--- config.mk ---
export PLATFORM = ihp-sg13g2
export DESIGN_NAME = function_gen_ctrl
export DESIGN_NICKNAME = d
export VERILOG_FILES = /design/src/rtl/function_gen_ctrl.sv
export SDC_FILE = /design/constraint.sdc
export NUM_CORES = 1
export LEC_CHECK = 0
export ABC_CLOCK_PERIOD_IN_PS = 2900
export BUFFER_PORTS_ARGS = -buffer_cell sg13g2_buf_2
export CORE_AREA = 35 35 196 199
export CTS_CLUSTER_SIZE = 6
export DETAILED_ROUTE_END_ITERATION = 12
export DIE_AREA = 0 0 231 234
export GPL_ROUTABILITY_DRIVEN = 0
export PLACE_DENSITY = 0.54
export RECOVER_POWER = 50
export SYNTH_ARGS = -nofsm -noshare
export SYNTH_HDL_FRONTEND = slang
export SYNTH_SLANG_ARGS = --single-unit
export TNS_END_PERCENT = 1
--- constraint.sdc ---
create_clock -name clk -period 2.9 [get_ports clk]
set_input_delay 0.29 -clock clk [delete_from_list [all_inputs] [get_ports clk]]
set_output_delay 0.29 -clock clk [all_outputs]
set_load 0.01 [all_outputs]
--- src/rtl/function_gen_ctrl.sv ---
// Sequencer for the DDS waveform generators: latches one configuration per run
// and drives a one-hot enable plus F/P words, with optional linear sweep.
// Define FGEN_PINGPONG_EN for a triangular sweep instead of sawtooth.
module function_gen_ctrl #(
  parameter int unsigned FW      = 8,
  parameter int unsigned PW      = 8,
  parameter int unsigned DWELL_W = 16,
  parameter int unsigned NWAVE   = 4
) (
  input  logic               clk,
  input  logic               rst,
  input  logic               run_en,
  input  logic               cfg_valid,
  output logic               cfg_ready,
  input  logic [1:0]         cfg_wave,
  input  logic [FW-1:0]      cfg_f_start,
  input  logic [FW-1:0]      cfg_f_stop,
  input  logic [FW-1:0]      cfg_f_step,
  input  logic [PW-1:0]      cfg_p_word,
  input  logic [DWELL_W-1:0] cfg_dwell,
  input  logic               cfg_sweep,
  output logic [NWAVE-1:0]   wave_en,
  output logic [FW-1:0]      F_word,
  output logic [PW-1:0]      P_word,
  output logic               busy,
  output logic               sweep_done
);

  typedef enum logic [1:0] {
    S_IDLE   = 2'd0,
    S_SETTLE = 2'd1,
    S_RUN    = 2'd2
  } state_t;

  state_t state_q, state_d;
  logic   settle_q, settle_d;

  logic [1:0]         wave_q, wave_d;
  logic [FW-1:0]      f_start_q, f_start_d;
  logic [FW-1:0]      f_stop_q, f_stop_d;
  logic [FW-1:0]      f_step_q, f_step_d;
  logic [FW-1:0]      f_word_q, f_word_d;
  logic [PW-1:0]      p_word_q, p_word_d;
  logic [DWELL_W-1:0] dwell_q, dwell_d;
  logic [DWELL_W-1:0] dwell_cnt_q, dwell_cnt_d;
  logic               sweep_q, sweep_d;
  logic [NWAVE-1:0]   wave_en_q, wave_en_d;
  logic               sweep_done_q, sweep_done_d;

`ifdef FGEN_PINGPONG_EN
  logic               dir_up_q, dir_up_d;
  logic [FW:0]        nxt_dn;
`endif

  logic               handshake;
  logic               terminal;
  logic [DWELL_W-1:0] dwell_last;
  logic [FW:0]        nxt_up;
  logic [NWAVE-1:0]   wave_onehot;

  assign cfg_ready  = (state_q == S_IDLE) && run_en;
  assign handshake  = cfg_valid && cfg_ready;
  assign busy       = (state_q != S_IDLE);
  assign wave_en    = wave_en_q;
  assign F_word     = f_word_q;
  assign P_word     = p_word_q;
  assign sweep_done = sweep_done_q;

  assign dwell_last = (dwell_q == '0) ? '0 : dwell_q - DWELL_W'(1);
  assign terminal   = (dwell_cnt_q == dwell_last);
  assign nxt_up     = {1'b0, f_word_q} + {1'b0, f_step_q};
`ifdef FGEN_PINGPONG_EN
  assign nxt_dn     = {1'b0, f_word_q} - {1'b0, f_step_q};
`endif

  // Indices at or above NWAVE leave every enable low.
  always_comb begin
    wave_onehot = '0;
    for (int unsigned i = 0; i < NWAVE; i++) begin
      if (32'(wave_q) == i) wave_onehot[i] = 1'b1;
    end
  end

  // State register
  always_ff @(posedge clk or posedge rst) begin
    if (rst) begin
      state_q  <= S_IDLE;
      settle_q <= 1'b0;
    end else begin
      state_q  <= state_d;
      settle_q <= settle_d;
    end
  end

  // Next-state logic
  always_comb begin
    state_d  = state_q;
    settle_d = settle_q;
    if (!run_en) begin
      state_d  = S_IDLE;
      settle_d = 1'b0;
    end else begin
      case (state_q)
        S_IDLE: begin
          settle_d = 1'b0;
          if (cfg_valid) state_d = S_SETTLE;
        end
        S_SETTLE: begin
          if (settle_q) begin
            state_d  = S_RUN;
            settle_d = 1'b0;
          end else begin
            settle_d = 1'b1;
          end
        end
        S_RUN:   state_d = S_RUN;
        default: state_d = S_IDLE;
      endcase
    end
  end

  // Output and datapath logic
  always_comb begin
    wave_d       = wave_q;
    f_start_d    = f_start_q;
    f_stop_d     = f_stop_q;
    f_step_d     = f_step_q;
    f_word_d     = f_word_q;
    p_word_d     = p_word_q;
    dwell_d      = dwell_q;
    dwell_cnt_d  = dwell_cnt_q;
    sweep_d      = sweep_q;
    wave_en_d    = '0;
    sweep_done_d = 1'b0;
`ifdef FGEN_PINGPONG_EN
    dir_up_d     = dir_up_q;
`endif

    if (!run_en || state_q == S_IDLE) begin
      dwell_cnt_d = '0;
`ifdef FGEN_PINGPONG_EN
      dir_up_d    = 1'b1;
`endif
    end

    if (handshake) begin
      wave_d    = cfg_wave;
      f_start_d = cfg_f_start;
      f_stop_d  = cfg_f_stop;
      f_step_d  = cfg_f_step;
      dwell_d   = cfg_dwell;
      sweep_d   = cfg_sweep && (cfg_f_step != '0) && (cfg_f_start < cfg_f_stop);
      f_word_d  = cfg_f_start;
      p_word_d  = cfg_p_word;
    end

    if (run_en && state_q == S_RUN) begin
      wave_en_d = wave_onehot;
      if (sweep_q) begin
        if (terminal) begin
          dwell_cnt_d = '0;
`ifdef FGEN_PINGPONG_EN
          // Landing exactly on an end point turns immediately so no end word repeats.
          if (dir_up_q) begin
            if (nxt_up >= {1'b0, f_stop_q}) begin
              f_word_d = f_stop_q;
              dir_up_d = 1'b0;
            end else begin
              f_word_d = nxt_up[FW-1:0];
            end
          end else begin
            if (nxt_dn[FW] || (nxt_dn[FW-1:0] <= f_start_q)) begin
              f_word_d     = f_start_q;
              dir_up_d     = 1'b1;
              sweep_done_d = 1'b1;
            end else begin
              f_word_d = nxt_dn[FW-1:0];
            end
          end
`else
          if (nxt_up > {1'b0, f_stop_q}) begin
            f_word_d     = f_start_q;
            sweep_done_d = 1'b1;
          end else begin
            f_word_d = nxt_up[FW-1:0];
          end
`endif
        end else begin
          dwell_cnt_d = dwell_cnt_q + DWELL_W'(1);
        end
      end
    end
  end

  always_ff @(posedge clk or posedge rst) begin
    if (rst) begin
      wave_q       <= '0;
      f_start_q    <= '0;
      f_stop_q     <= '0;
      f_step_q     <= '0;
      f_word_q     <= '0;
      p_word_q     <= '0;
      dwell_q      <= '0;
      dwell_cnt_q  <= '0;
      sweep_q      <= 1'b0;
      wave_en_q    <= '0;
      sweep_done_q <= 1'b0;
`ifdef FGEN_PINGPONG_EN
      dir_up_q     <= 1'b1;
`endif
    end else begin
      wave_q       <= wave_d;
      f_start_q    <= f_start_d;
      f_stop_q     <= f_stop_d;
      f_step_q     <= f_step_d;
      f_word_q     <= f_word_d;
      p_word_q     <= p_word_d;
      dwell_q      <= dwell_d;
      dwell_cnt_q  <= dwell_cnt_d;
      sweep_q      <= sweep_d;
      wave_en_q    <= wave_en_d;
      sweep_done_q <= sweep_done_d;
`ifdef FGEN_PINGPONG_EN
      dir_up_q     <= dir_up_d;
`endif
    end
  end

endmodule
Yosys cells after proc, flatten, opt, wreduce, memory -nomap -nowiden
Index checks and enable logic that the tools add are counted.
{"block": "op_classes", "eq_ne": 9, "magnitude_cmp": 2, "n_reduce_logical": 13, "add_sub_neg": 3, "n_mux": 26}
{"cell": "$mux 16", "n": 5}
{"cell": "$mux 8", "n": 5}
{"cell": "$add 16x1->16 const B", "n": 1}
{"cell": "$eq 16x16->1", "n": 1}
{"cell": "$logic_not 16->1", "n": 1}
{"cell": "$sub 16x1->16 const B", "n": 1}
{"cell": "$mux 1", "n": 10}
{"cell": "$add 8x8->9", "n": 1}
{"cell": "$gt 9x8->1", "n": 1}
{"cell": "$lt 8x8->1", "n": 1}
{"cell": "$reduce_bool 8->1", "n": 1}
{"cell": "$eq 2x2->1 const B", "n": 3}
{"cell": "$mux 2", "n": 3}
{"cell": "$ne 3x3->1 const B", "n": 2}
{"cell": "$pmux 2 s3", "n": 1}
{"cell": "$logic_and 1x1->1", "n": 5}
{"cell": "$eq 2x1->1 const B", "n": 2}
{"cell": "$logic_not 2->1", "n": 2}
{"cell": "$mux 4", "n": 1}
{"cell": "$ne 3x1->1 const B", "n": 1}
{"cell": "$pmux 1 s2", "n": 1}
{"cell": "$reduce_and 2->1", "n": 1}
{"cell": "$reduce_bool 2->1", "n": 1}
{"cell": "$logic_not 1->1", "n": 1}
{"cell": "$logic_or 1x1->1", "n": 1}
{"block": "word_totals", "inputBits": 55, "register_bits": 83, "output_inout_bits": 23, "word_cells": 66}

Logic depth before layout (Yosys ltp)
Gate-level depths: netlist (run 1).
{"block": "depth", "ltp_word": 7, "ltp_mapped": 16, "depth_no_buf": 10}

Least setup slack after synthesis (run 1)
OpenSTA, ideal clock, no wires.
{"block": "synth_timing", "path_kind": "register -> register", "from": "register f_word_q[1] (netlist: F_word[1])", "to": "register f_word_q[2] (netlist: F_word[2])", "path_buffers": 3, "required_time_ns": 2.774, "period_less_slack_ns": 1.870, "t_arrival_ns": 1.744, "setup_slack_ns": 1.030, "setup_time_ns": 0.126, "path_stages_with_launch": 14, "cell_sequence": "dfrbpq_1 > a22oi_1 > buf_4 > o21ai_1 > nand2_2 > xnor2_1 > a221oi_1 > o21ai_1 > o21ai_1 > nand3_1 > buf_4 > buf_16 > and4_1 > nor3_2"}
{"block": "synth_between", "elab_chain_cells": 6}
{"item": "start, declared", "line_no": "42", "text": "logic [FW-1:0] f_word_q, f_word_d;"}
{"item": "start signal, assigned", "line_no": "216", "text": "f_word_q <= f_word_d;"}
{"item": "$add 8x8->9 (*)", "line_no": "71", "text": "assign nxt_up = {1'b0, f_word_q} + {1'b0, f_step_q};"}
{"item": "$gt 9x8->1", "line_no": "181", "text": "if (nxt_up > {1'b0, f_stop_q}) begin"}
{"item": "$mux 8 (*)", "line_no": "181"}
{"item": "$mux 8 (*)", "line_no": "160", "text": "if (terminal) begin"}
{"item": "$mux 8 (*)", "line_no": "159", "text": "if (sweep_q) begin"}
{"item": "$mux 8 (*)", "line_no": "157", "text": "if (run_en && state_q == S_RUN) begin"}
Every way passes the cells marked *; elsewhere a longest branch is shown, timed or not.
A chain may end at the register's enable or synchronous reset.

Worst setup path after layout (run 1)
{"block": "layout_timing", "from": "register dwell_q[1]", "to": "register f_word_q[3] (netlist: F_word[3])"}
{"block": "layout_between", "elab_chain_cells": 6, "word_cells_on_any_way": 7, "cone_classes": "add/sub: 1; eq/ne: 1; mux: 4; reduce/logical: 1"}
{"item": "start, declared", "line_no": "44", "text": "logic [DWELL_W-1:0] dwell_q, dwell_d;"}
{"item": "start signal, assigned", "line_no": "218", "text": "dwell_q <= dwell_d;"}
{"item": "$sub 16x1->16 / $logic_not 16->1 (equally long branches)", "line_no": "69", "text": "assign dwell_last = (dwell_q == '0) ? '0 : dwell_q - DWELL_W'(1);"}
{"item": "$mux 16 (*)", "line_no": "69"}
{"item": "$eq 16x16->1 (*)", "line_no": "70", "text": "assign terminal = (dwell_cnt_q == dwell_last);"}
{"item": "$mux 8 (*)", "line_no": "160"}
{"item": "$mux 8 (*)", "line_no": "159"}
{"item": "$mux 8 (*)", "line_no": "157"}
Marked as above.

==> results of run 1 <==
==> state kept, by name (all words and copies together) (netlist names) <==
signal       flops
wave_en          4
sweep_q          1
settle_q         1
dwell_q         16
f_start_q        8
F_word           8
sweep_done       1
state_q          2
f_stop_q         8
dwell_cnt_q     16
f_step_q         8
P_word           8
wave_q           2
==> power by group <==
group | internal (W) | switching, W
clock | 0.000838 | 0.000379
combinational | 0.000319 | 0.000442
sequential | 0.00175 | 0.000124
total | 0.00291 | 0.000945
==> kinds of logic after synthesis <==
logic type,after synthesis,share of synthesized area (%)
compound gates,152,14.9
simple gates,288,26.8
flops,83,40.0
mux,38,6.97
buf+inv,97,8.63
xor+xnor,19,2.71
==> layout make-up <==
type	instances	share of cell area (%)
multi-input cells	497	46.2
flip-flops and latches	83	35.9
repair buffers	125	8.91
clock buffers	17	6.62
inverters	36	1.73
clock inverters	13	0.625
==> worst min-delay path by stage <==
stage | startpoint | to | cells after the start
6_report | cfg_dwell[7] | dwell_q[7] | 3
5_1_grt | cfg_dwell[8] | dwell_q[8] | 3
4_1_cts | cfg_wave[0] | wave_q[0] | 3
3_5_place_dp | wave_q[0] | wave_en[2] | 1
3_3_place_gp | wave_q[0] | wave_en[2] | 1
2_1_floorplan | wave_q[0] | wave_en[2] | 1
==> metal layers <==
metal   vias to the layer above  wire, um  global-route usage, %
Metal5                        -         0                      0
Metal4                        0       584                 0.0713
Metal3                      105      9480                   8.41
Metal2                     2257     12200                   14.0
Metal1                     2587         -                      -
==> synth_stat cells, drive strengths merged <==
library cell   n  share of area (%)
or4            6               0.86
nand2         68                4.9
xor2           6               0.86
nor2          42                3.2
a21oi         33                3.0
a22oi          7               0.75
nand3         33                2.9
xnor2         13                1.9
or3            4               0.52
and3           4               0.50
mux4           1               0.37
nand4          8               0.86
mux2          37                6.6
nor2b         13                1.2
a221oi        11                1.6
and2          19                1.7
nand3b         4               0.50
buf           61                6.7
nor3          27                2.9
o21ai         85                7.6
nor4          15                2.0
or2            9               0.80
dfrbpq        83                 40
a21o          16                2.0
nand2b        24                2.1
and4          12                1.8
inv           36                1.9
==> worst reg2reg max path, stage delays in order, from the launching register on <==
cell      delay, ns
dfrbpq_1       0.25
nor4_2         0.27
nand3_1        0.34
and2_1         0.16
o21ai_1        0.12
nand4_1        0.15
a221oi_1       0.23
buf_1          0.20
nand2_1        0.19
buf_1          0.18
nor2_1         0.09
and4_2         0.20
nor3_2         0.04
==> through the flow <==
stage / worst slack, ns / instance area (sq um) / std cells
floorplan: 0.964 / 10200 / 677
global placement: 0.502 / 10500 / 741
detailed placement: 0.383 / 10500 / 741
CTS: 0.373 / 11400 / 771
global route: 0.0890 / 11300 / 771
finish: 0.359 / 11300 / 771
==> metrics.md, run 1 <==
| Metric | Value |
|---|---|
| Status | complete, but fails checks |
| Violated checks | fanout limit |
| R2R Path Start | dwell_q[1] |
| F_max | 394 MHz |
| Initial DRC count | 288 |
| Starting density of the core | 39.9% |
| Chip Height | 234 um |
| DRT Wirelength | 22300 um |
| Hold Fails Final Rpt | 0 |
| Commonest non-fill, non-tap cells in the layout | o21ai_1, dfrbpq_1, buf_1 |
| Post-cts resize count | 0 |
| Worst path depth | 12 |
| Worst-margin pin slew | 0.390 ns |
| DP HPWL | 18100 um |
| Tmin final | 2.54 ns |
| Slowest-stage cell, CP | nand3_1 |
| CTS buffer count | 17 |
| CTS Hold Buffers Added | 0 |
| Die area | 54100 sq um |
| Gr ovfl total | 0 |
| Power, Total | 0.00385 W |
| Number of max-cap violations | 0 |
| Share of cells above drive strength 1 | 12.8% |
| Commonest non-fill, non-tap cell in the layout | o21ai_1 |
| Syn nets | 732 |
| Final setup fails | 0 |
| R2R Path End | F_word[3] |
| Worst Skew | 0.00514 ns |
| CP Cell Sequence | nor4_2 -> nand3_1 -> and2_1 -> o21ai_1 -> nand4_1 -> a221oi_1 -> buf_1 -> nand2_1 -> buf_1 -> nor2_1 -> and4_2 -> nor3_2 |
| Vias | 4949 |
| CP top delay family | simple AND/OR/NAND/NOR gates |
| CTS root buf | buf_8 |
| Max IR drop VDD | 26.8 mV |
| Critical path origin | dwell_q[1] |
| Critical path's most frequent cell | buf_1 |
| Initial antenna violation count | 0 |
| R2r setup slk | 0.36 ns |
| CP Buf/Inv Count | 2 |
| Average vias per placed instance | 6.42 |
| Post-synthesis sequential area ratio | 40.0% |
| Hold WC Path Type | in2reg |
| Mapped Area | 10200 sq um |
| Area of the multi-input gates | 5230 sq um |
| Fillcell total | 1605 |
| Critical path class | reg2reg |
| Area Overhead vs Synth | 11.3% |
| First-pass GRT wire length | 34200 um |
| Crit. End Element | flip-flop |
| Worst setup SP type | flip-flop |
| CTS tree | done |
| Post-Synthesis Cells | 677 |
| Pwr/cell area | 340 nW/um^2 |
| CTS clk-pin slew, worst paths | 0.03 ns |
| Skew-Pair Late Insertion Delay | 0.30 ns |
| FF+latch area | 4070 sq um |
| Tot GR Track Use | 5.47% |
| RSZ-0062 raised after global routing | false |
| Final net count | 815 |
| Die X | 231 um |
| Crit path arrival time | 2.72 ns |
| Number of diodes | 0 |
| Port Buf Inserts | 77 |
| Synth warnings | 1 |
| # Post-CTS Setup Buffers | 0 |
| Avg Cell Area, Syn | 15.0 sq um |
| Router iterations before antenna repair | 4 |
| Post-route ant nets | 0 |
| Slew HR | 84.5% |
| CTS Buffer Depth | 2 |
| Drt wl/cell | 28.9 um |
| Lkg Pwr | 936 nW |
| Htree depth | 4 |
| Yosys cell types | 39 |
| Util after Layout | 44.4% |
| Core Box Area | 25500 sq um |
| Max-fanout violation count | 1 |
| Largest net degree at the start of global routing | 17 |
| Slew Viols, Final | 0 |
| Largest stage delay, worst path | 0.34 ns |
| Min Hold Slack | 0.158 ns |
| Tap Count | 0 |
| Top Ports | 78 |
| Vias in the first global route | 5029 |
| Worst reg2reg path depth | 12 |
| Fin Setup TNS | 0 ns |
| Clock sink count | 83 |
| Crit path required time | 3.08 ns |
| Yosys reg bits | 83 |
| Drt drc | 0 |
| Final period util | 87.6% |
| Rows | 42 |
| CP endpoint | F_word[3] |
| Max FO, Critical Path | 8 |
Power figures use the tool's default switching activity.
==> run 2, diff against run 1 <==
Settings changed: GPL_TIMING_DRIVEN set to 1, REMOVE_ABC_BUFFERS set to 1.
==> run 2 against run 1 <==
Largest power group unchanged. Combinational power rose by 0.7%. Sequential share of layout area fell by 0.069 points. First-iteration DRC count fell by 5.6%. Largest cell class unchanged. Clock power barely moved. Worst setup slack got worse by 0.070 ns. Hold slack got worse by 0.0046 ns. Critical path depth did not move. The run still ends with fanout limit unresolved.
==> metrics.md, run 2 (same netlist as run 1, synthesis figures left out) <==
| Metric | Value |
|---|---|
| Skew-Pair Late Insertion Delay | 0.30 ns (about the same) |
| Initial DRC count | 272 (-5.6%) |
| Starting density of the core | 39.9% (unchanged) |
| Violated checks | fanout limit |
| Area Overhead vs Synth | 11.5% |
| Gr ovfl total | 0 (unchanged) |
| Tmin final | 2.61 ns (+0.0698 ns) |
| Htree depth | 4 (unchanged) |
| Switching Power | 0.000952 W (+0.76%) |
| Post-route ant nets | 0 (unchanged) |
| Status | complete, but fails checks |
| Max FO, Critical Path | 8 (unchanged) |
| Critical path class | reg2reg |
| R2r setup slk | 0.29 ns (-0.07 ns) |
| Internal | 0.00291 W (+0.12%) |
| Max-fanout violation count | 1 (unchanged) |
| Worst hold stages | 3 (unchanged) |
| CTS tree | done |
| F_max | 383 MHz (-2.7%) |
| CTS Buffer Depth | 2 (unchanged) |
| Commonest non-fill, non-tap cells in the layout | o21ai_1, dfrbpq_1, nand2_1 |
| Vias | 5055 (+2.1%) |
| DRT Wirelength | 22600 um (+1.3%) |
| Worst reg2reg path depth | 12 (unchanged) |
| Core Box Area | 25500 sq um (unchanged) |
| Die area | 54100 sq um (unchanged) |
| Largest registers | dwell_cnt_q x16, dwell_q x16 |
| Tap Count | 0 (unchanged) |
| Seq pwr share | 48.4% (-0.2 points) |
| R2R Path Start | dwell_q[1] |
| # Post-CTS Setup Buffers | 0 (unchanged) |
| DP HPWL | 18400 um (+1.4%) |
| Slew HR | 86.5% (+2.0 points) |
| Chip Height | 234 um (unchanged) |
| Clock sink count | 83 (unchanged) |
| R2R Path End | F_word[4] |
| Worst Skew | 0.00341 ns (-0.00173 ns) |
| Hold WC Path Type | in2reg |
| Crit path required time | 3.08 ns (about the same) |
| Comb pwr share | 19.8% (about the same) |
| RSZ-0062 raised after global routing | false |
| CTS root buf | buf_8 |
| HP Start | cfg_dwell[0] |
| Util after Layout | 44.4% (+0.085 points) |
| Router iterations before antenna repair | 4 (unchanged) |
| Sw frac | 24.6% (+0.12 points) |
| Top Ports | 78 (unchanged) |
| Hold Fails Final Rpt | 0 (unchanged) |
| Die X | 231 um (unchanged) |
| Port Buf Inserts | 77 (unchanged) |
| Tot GR Track Use | 5.54% (+0.077 points) |
| Final period util | 90.0% (+2.4 points) |
| Crit path arrival time | 2.79 ns (+0.07 ns) |
| Largest net degree at the start of global routing | 17 (unchanged) |
| Post-cts resize count | 0 (unchanged) |
| Crit. End Element | flip-flop |
| Number of diodes | 0 (unchanged) |
| Clock network power share | 31.7% (about the same) |
| Drt wl/cell | 29.3 um (+1.2%) |
| CTS buffer count | 17 (unchanged) |
| CTS Hold Buffers Added | 0 (unchanged) |
| Commonest non-fill, non-tap cell in the layout | o21ai_1 |
| First-pass GRT wire length | 34800 um (+1.9%) |
| Share of cells above drive strength 1 | 13.9% (+1.0 points) |
| Final setup fails | 0 (unchanged) |
| Number of max-cap violations | 0 (unchanged) |
| Hold Path End | dwell_q[0] |
| Vias in the first global route | 5084 (+1.1%) |
| Final net count | 816 (+0.12%) |
| Slew Viols, Final | 0 (unchanged) |
| Average vias per placed instance | 6.55 (+2.0%) |
| Lkg Pwr | 937 nW (+0.12%) |
| Drt drc | 0 (unchanged) |
| Worst-margin pin slew | 0.340 ns (-0.0499 ns) |
| Worst setup SP type | flip-flop |
| CTS clk-pin slew, worst paths | 0.03 ns (about the same) |
| Pwr/cell area | 340 nW/um^2 (about the same) |
| Max IR drop VDD | 15.8 mV (-41%) |
| Initial antenna violation count | 0 (unchanged) |
| Rows | 42 (unchanged) |
| Fin Setup TNS | 0 ns (unchanged) |
-- run 2: layout make-up --
| type | instances | area [sq um] |
|---|---|---|
| clock buffers | 17 | 749 |
| clock inverters | 13 | 70.8 |
| fillers | 1601 | 14200 |
| inverters | 36 | 196 |
| multi-input cells | 497 | 5230 |
| flip-flops and latches | 83 | 4070 |
| repair buffers | 126 | 1030 |
-- run 2: critical path, stage by stage (launching register included) --
cell      delay [ns]
dfrbpq_1        0.26
nor4_2          0.23
buf_1           0.20
nand4_1         0.29
nor3_2          0.13
a22oi_1         0.10
nand3b_1        0.17
nor4_2          0.30
nand2_1         0.29
buf_1           0.20
nor2_1          0.08
and4_2          0.20
nor3_2          0.04
-- run 2: power by group through the flow --
stage	logic, W	registers [W]	clock network [W]
finish	0.000766	0.00187	0.00122
global route	0.000856	0.00189	0.00130
CTS	0.000776	0.00187	0.00125
detailed placement	0.000769	0.00189	0
global placement	0.000759	0.00188	0
floorplan	0.000521	0.00187	0
-- run 2: worst max-delay path by stage --
stage,startpoint,endpoint,slack [ns],depth (start not counted)
6_report,dwell_q[1],F_word[4],0.29,12
5_1_grt,dwell_q[1],F_word[3],0.06,12
4_1_cts,dwell_q[1],F_word[4],0.30,12
3_5_place_dp,dwell_q[1],F_word[4],0.31,12
3_3_place_gp,dwell_q[1],F_word[4],0.33,12
2_1_floorplan,dwell_q[0],F_word[1],0.50,10
-- run 2: per-layer routing --
metal / wire length [um] / GRT usage, % / vias to the layer above
Metal5: 0 / 0 / -
Metal4: 591 / 0 / 0
Metal3: 10000 / 8.79 / 113
Metal2: 12000 / 13.9 / 2349
Metal1: - / - / 2593
-- run 2: stage by stage --
stage / setup slack, ns / hold slack (ns) / power (W) / cells / cell area (sq um)
CTS: 0.300 / 0.130 / 0.00390 / 772 / 11400
global placement: 0.334 / 0.250 / 0.00264 / 742 / 10600
detailed placement: 0.310 / 0.253 / 0.00266 / 742 / 10600
floorplan: 0.502 / 0.241 / 0.00239 / 616 / 9490
global route: 0.0613 / 0.132 / 0.00405 / 772 / 11300
finish: 0.289 / 0.153 / 0.00386 / 772 / 11300
==> run 3, diff against run 2 <==
Settings changed: CORE_AREA 35 35 196 199 to 18 18 179 182, DIE_AREA 0 0 231 234 to 0 0 197 200.
==> run 3 against run 2 <==
The run still ends with fanout limit unresolved. Clock-buffer cell count did not move. Sequential share of layout area rose by 0.069 points. Fmax rose by 4.7%. Die area fell by 27%. Critical path depth fell by 1. Global-route usage rose by 1.7 points. First-iteration DRC count fell by 3.7%. Final cell count fell by 0.26%. Clock skew rose by 0.00072 ns. Combinational power fell by 0.9%. Hold slack got worse by 0.0035 ns. Clock power barely moved. Critical path type unchanged. Critical endpoint is now F_word[7]. Largest cell class unchanged.
==> metrics.md, run 3 (same netlist as run 1, synthesis figures left out) <==
| Metric | Value |
|---|---|
| CTS root buf | buf_8 |
| Tap Count | 0 (unchanged) |
| Clock sink count | 83 (unchanged) |
| RSZ-0062 raised after global routing | false |
| Busiest metal layer after global routing | Metal2 |
| CP Buf/Inv Count | 1 (-1) |
| Largest net degree at the start of global routing | 17 (unchanged) |
| Router iterations before antenna repair | 4 (unchanged) |
| Final period util | 86.0% (-4.0 points) |
| Crit. End Element | flip-flop |
| Lkg Pwr | 975 nW (+4.0%) |
| Switching Power | 0.000949 W (-0.30%) |
| Die area | 39400 sq um (-27%) |
| Area Overhead vs Synth | 11.3% |
| Status | complete, but fails checks |
| Number of diodes | 0 (unchanged) |
| Min Hold Slack | 0.150 ns (-0.00350 ns) |
| CTS Buffer Depth | 2 (unchanged) |
| Critical path's most frequent cell | o21ai_1 |
| Util after Layout | 43.5% (-0.99 points) |
| Core Box Area | 26100 sq um (+2.1%) |
| Drt drc | 0 (unchanged) |
| Violated checks | fanout limit |
| Post-cts resize count | 0 (unchanged) |
| CP Cell Sequence | a22oi_1 -> o21ai_1 -> nand2_2 -> xnor2_1 -> a221oi_1 -> o21ai_1 -> o21ai_1 -> nand3_1 -> buf_1 -> and3_2 -> a221oi_1 |
| Number of max-cap violations | 0 (unchanged) |
| Max FO, Critical Path | 8 (unchanged) |
| Drt wl/cell | 27.3 um (-6.7%) |
| CTS buffer count | 17 (unchanged) |
| DRT Wirelength | 21000 um (-6.9%) |
| GR Layer Usage Metal2 | 18.9% (+5.0 points) |
| Metal4 Usage GRT | 0% (unchanged) |
| Metal3 Use GR | 11.0% (+2.2 points) |
| Hold WC Path Type | in2reg |
| Sw frac | 24.6% (-0.055 points) |
| CTS clk-pin slew, worst paths | 0.03 ns (about the same) |
| Tot GR Track Use | 7.25% (+1.7 points) |
| Commonest non-fill, non-tap cell in the layout | o21ai_1 |
| Rows | 43 (+2.4%) |
| F_max | 401 MHz (+4.7%) |
| Tmin final | 2.49 ns (-0.117 ns) |
| Final setup fails | 0 (unchanged) |
| Htree depth | 4 (unchanged) |
| Vias in the first global route | 5003 (-1.6%) |
| Share of cells above drive strength 1 | 13.4% (-0.48 points) |
| Worst-margin pin slew | 0.357 ns (+0.0172 ns) |
| Crit path required time | 3.06 ns (-0.02 ns) |
| Worst Skew | 0.00413 ns (+0.000724 ns) |
| Critical path class | reg2reg |
| Chip Height | 200 um (-15%) |
| Hold Fails Final Rpt | 0 (unchanged) |
| Max IR drop VDD | 8.62 mV (-46%) |
| Commonest non-fill, non-tap cells in the layout | o21ai_1, dfrbpq_1, nand2_1 |
| Comb pwr share | 19.7% (about the same) |
| Slew Viols, Final | 0 (unchanged) |
| Pwr/cell area | 341 nW/um^2 (+0.12%) |
| Gr ovfl total | 0 (unchanged) |
| Final net count | 814 (-0.25%) |
| Starting density of the core | 39.1% (-0.81 points) |
| Top Ports | 78 (unchanged) |
| Skew-Pair Late Insertion Delay | 0.30 ns (about the same) |
| CTS Hold Buffers Added | 0 (unchanged) |
| Die X | 197 um (-15%) |
| Post-route ant nets | 0 (unchanged) |
| First-pass GRT wire length | 32700 um (-6.1%) |
| Clock network power share | 31.9% (+0.2 points) |
| Fin Setup TNS | 0 ns (unchanged) |
| Vias | 4990 (-1.3%) |
| Seq pwr share | 48.5% (about the same) |
| # Post-CTS Setup Buffers | 0 (unchanged) |
| CTS tree | done |
| Initial antenna violation count | 0 (unchanged) |
| Crit path arrival time | 2.65 ns (-0.14 ns) |
| DP HPWL | 16900 um (-7.9%) |
| Slew HR | 85.8% (-0.68 points) |
| Initial DRC count | 262 (-3.7%) |
| Slowest-stage cell, CP | nand3_1 |
| Max-fanout violation count | 1 (unchanged) |
| Largest registers | dwell_cnt_q x16, dwell_q x16 |
| Worst setup SP type | flip-flop |
| Average vias per placed instance | 6.48 (-1.0%) |
| Internal | 0.00291 W (about the same) |
| Largest stage delay, worst path | 0.32 ns (+0.02 ns) |
| CP top delay family | compound AO/OA/AOI/OAI gates |
| Port Buf Inserts | 77 (unchanged) |
run 3: cell count changes in the layout (fill, tap and decap cells not counted):
cell and delta:
buf_1 +2, buf_2 -4
run 3: layout make-up:
cell class | count | area, sq um
inverter | 36 | 196
timing repair buffer | 124 | 1010
multi-input combinational | 497 | 5230
sequential | 83 | 4070
clock buffer | 17 | 749
clock inverter | 13 | 70.8
fill | 1635 | 14700
run 3: worst paths after layout:
| path | startpoint | to | slack, ns | cells past startpoint |
|---|---|---|---|---|
| setup reg to reg | F_word[1] | F_word[7] | 0.41 | 11 |
| setup / recovery | F_word[1] | F_word[7] | 0.41 | 11 |
| hold reg to reg | wave_q[0] | wave_en[2] | 0.27 | 1 |
| min in group asynchronous | rst | dwell_cnt_q[13] | 0.34 | 2 |
| hold / removal | cfg_dwell[9] | dwell_q[9] | 0.15 | 3 |
| max in group asynchronous | rst | f_step_q[1] | 1.85 | 5 |
run 3: metrics by stage:
| stage | cell area (sq um) | setup WS (ns) | cells | power [W] |
|---|---|---|---|---|
| final | 11300 | 0.407 | 770 | 0.00386 |
| after global routing | 11300 | 0.180 | 770 | 0.00403 |
| after CTS | 11400 | 0.443 | 770 | 0.00389 |
| after detailed placement | 10500 | 0.470 | 740 | 0.00264 |
| after global placement | 10500 | 0.504 | 740 | 0.00263 |
| after floorplan | 9490 | 0.502 | 616 | 0.00239 |
run 3: worst register-to-register path, stage by stage, from the launching register on:
cell and delay (ns):
dfrbpq_1 0.24, a22oi_1 0.22, o21ai_1 0.28, nand2_2 0.13, xnor2_1 0.12, a221oi_1 0.21
o21ai_1 0.13, o21ai_1 0.22, nand3_1 0.32, buf_1 0.20, and3_2 0.13, a221oi_1 0.13
run 3: metal layers:
metal   routed length, um  up-vias
Metal5                  0        -
Metal4                457        0
Metal1                  -     2596
Metal3               8920      107
Metal2              11700     2287
run 3: power by group through the flow:
stage | Combinational, W | Sequential, W | Clock [W]
after floorplan | 0.000521 | 0.00187 | 0
after global placement | 0.000751 | 0.00188 | 0
after detailed placement | 0.000758 | 0.00189 | 0
after CTS | 0.000766 | 0.00187 | 0.00125
after global routing | 0.000843 | 0.00189 | 0.00130
final | 0.000759 | 0.00187 | 0.00123
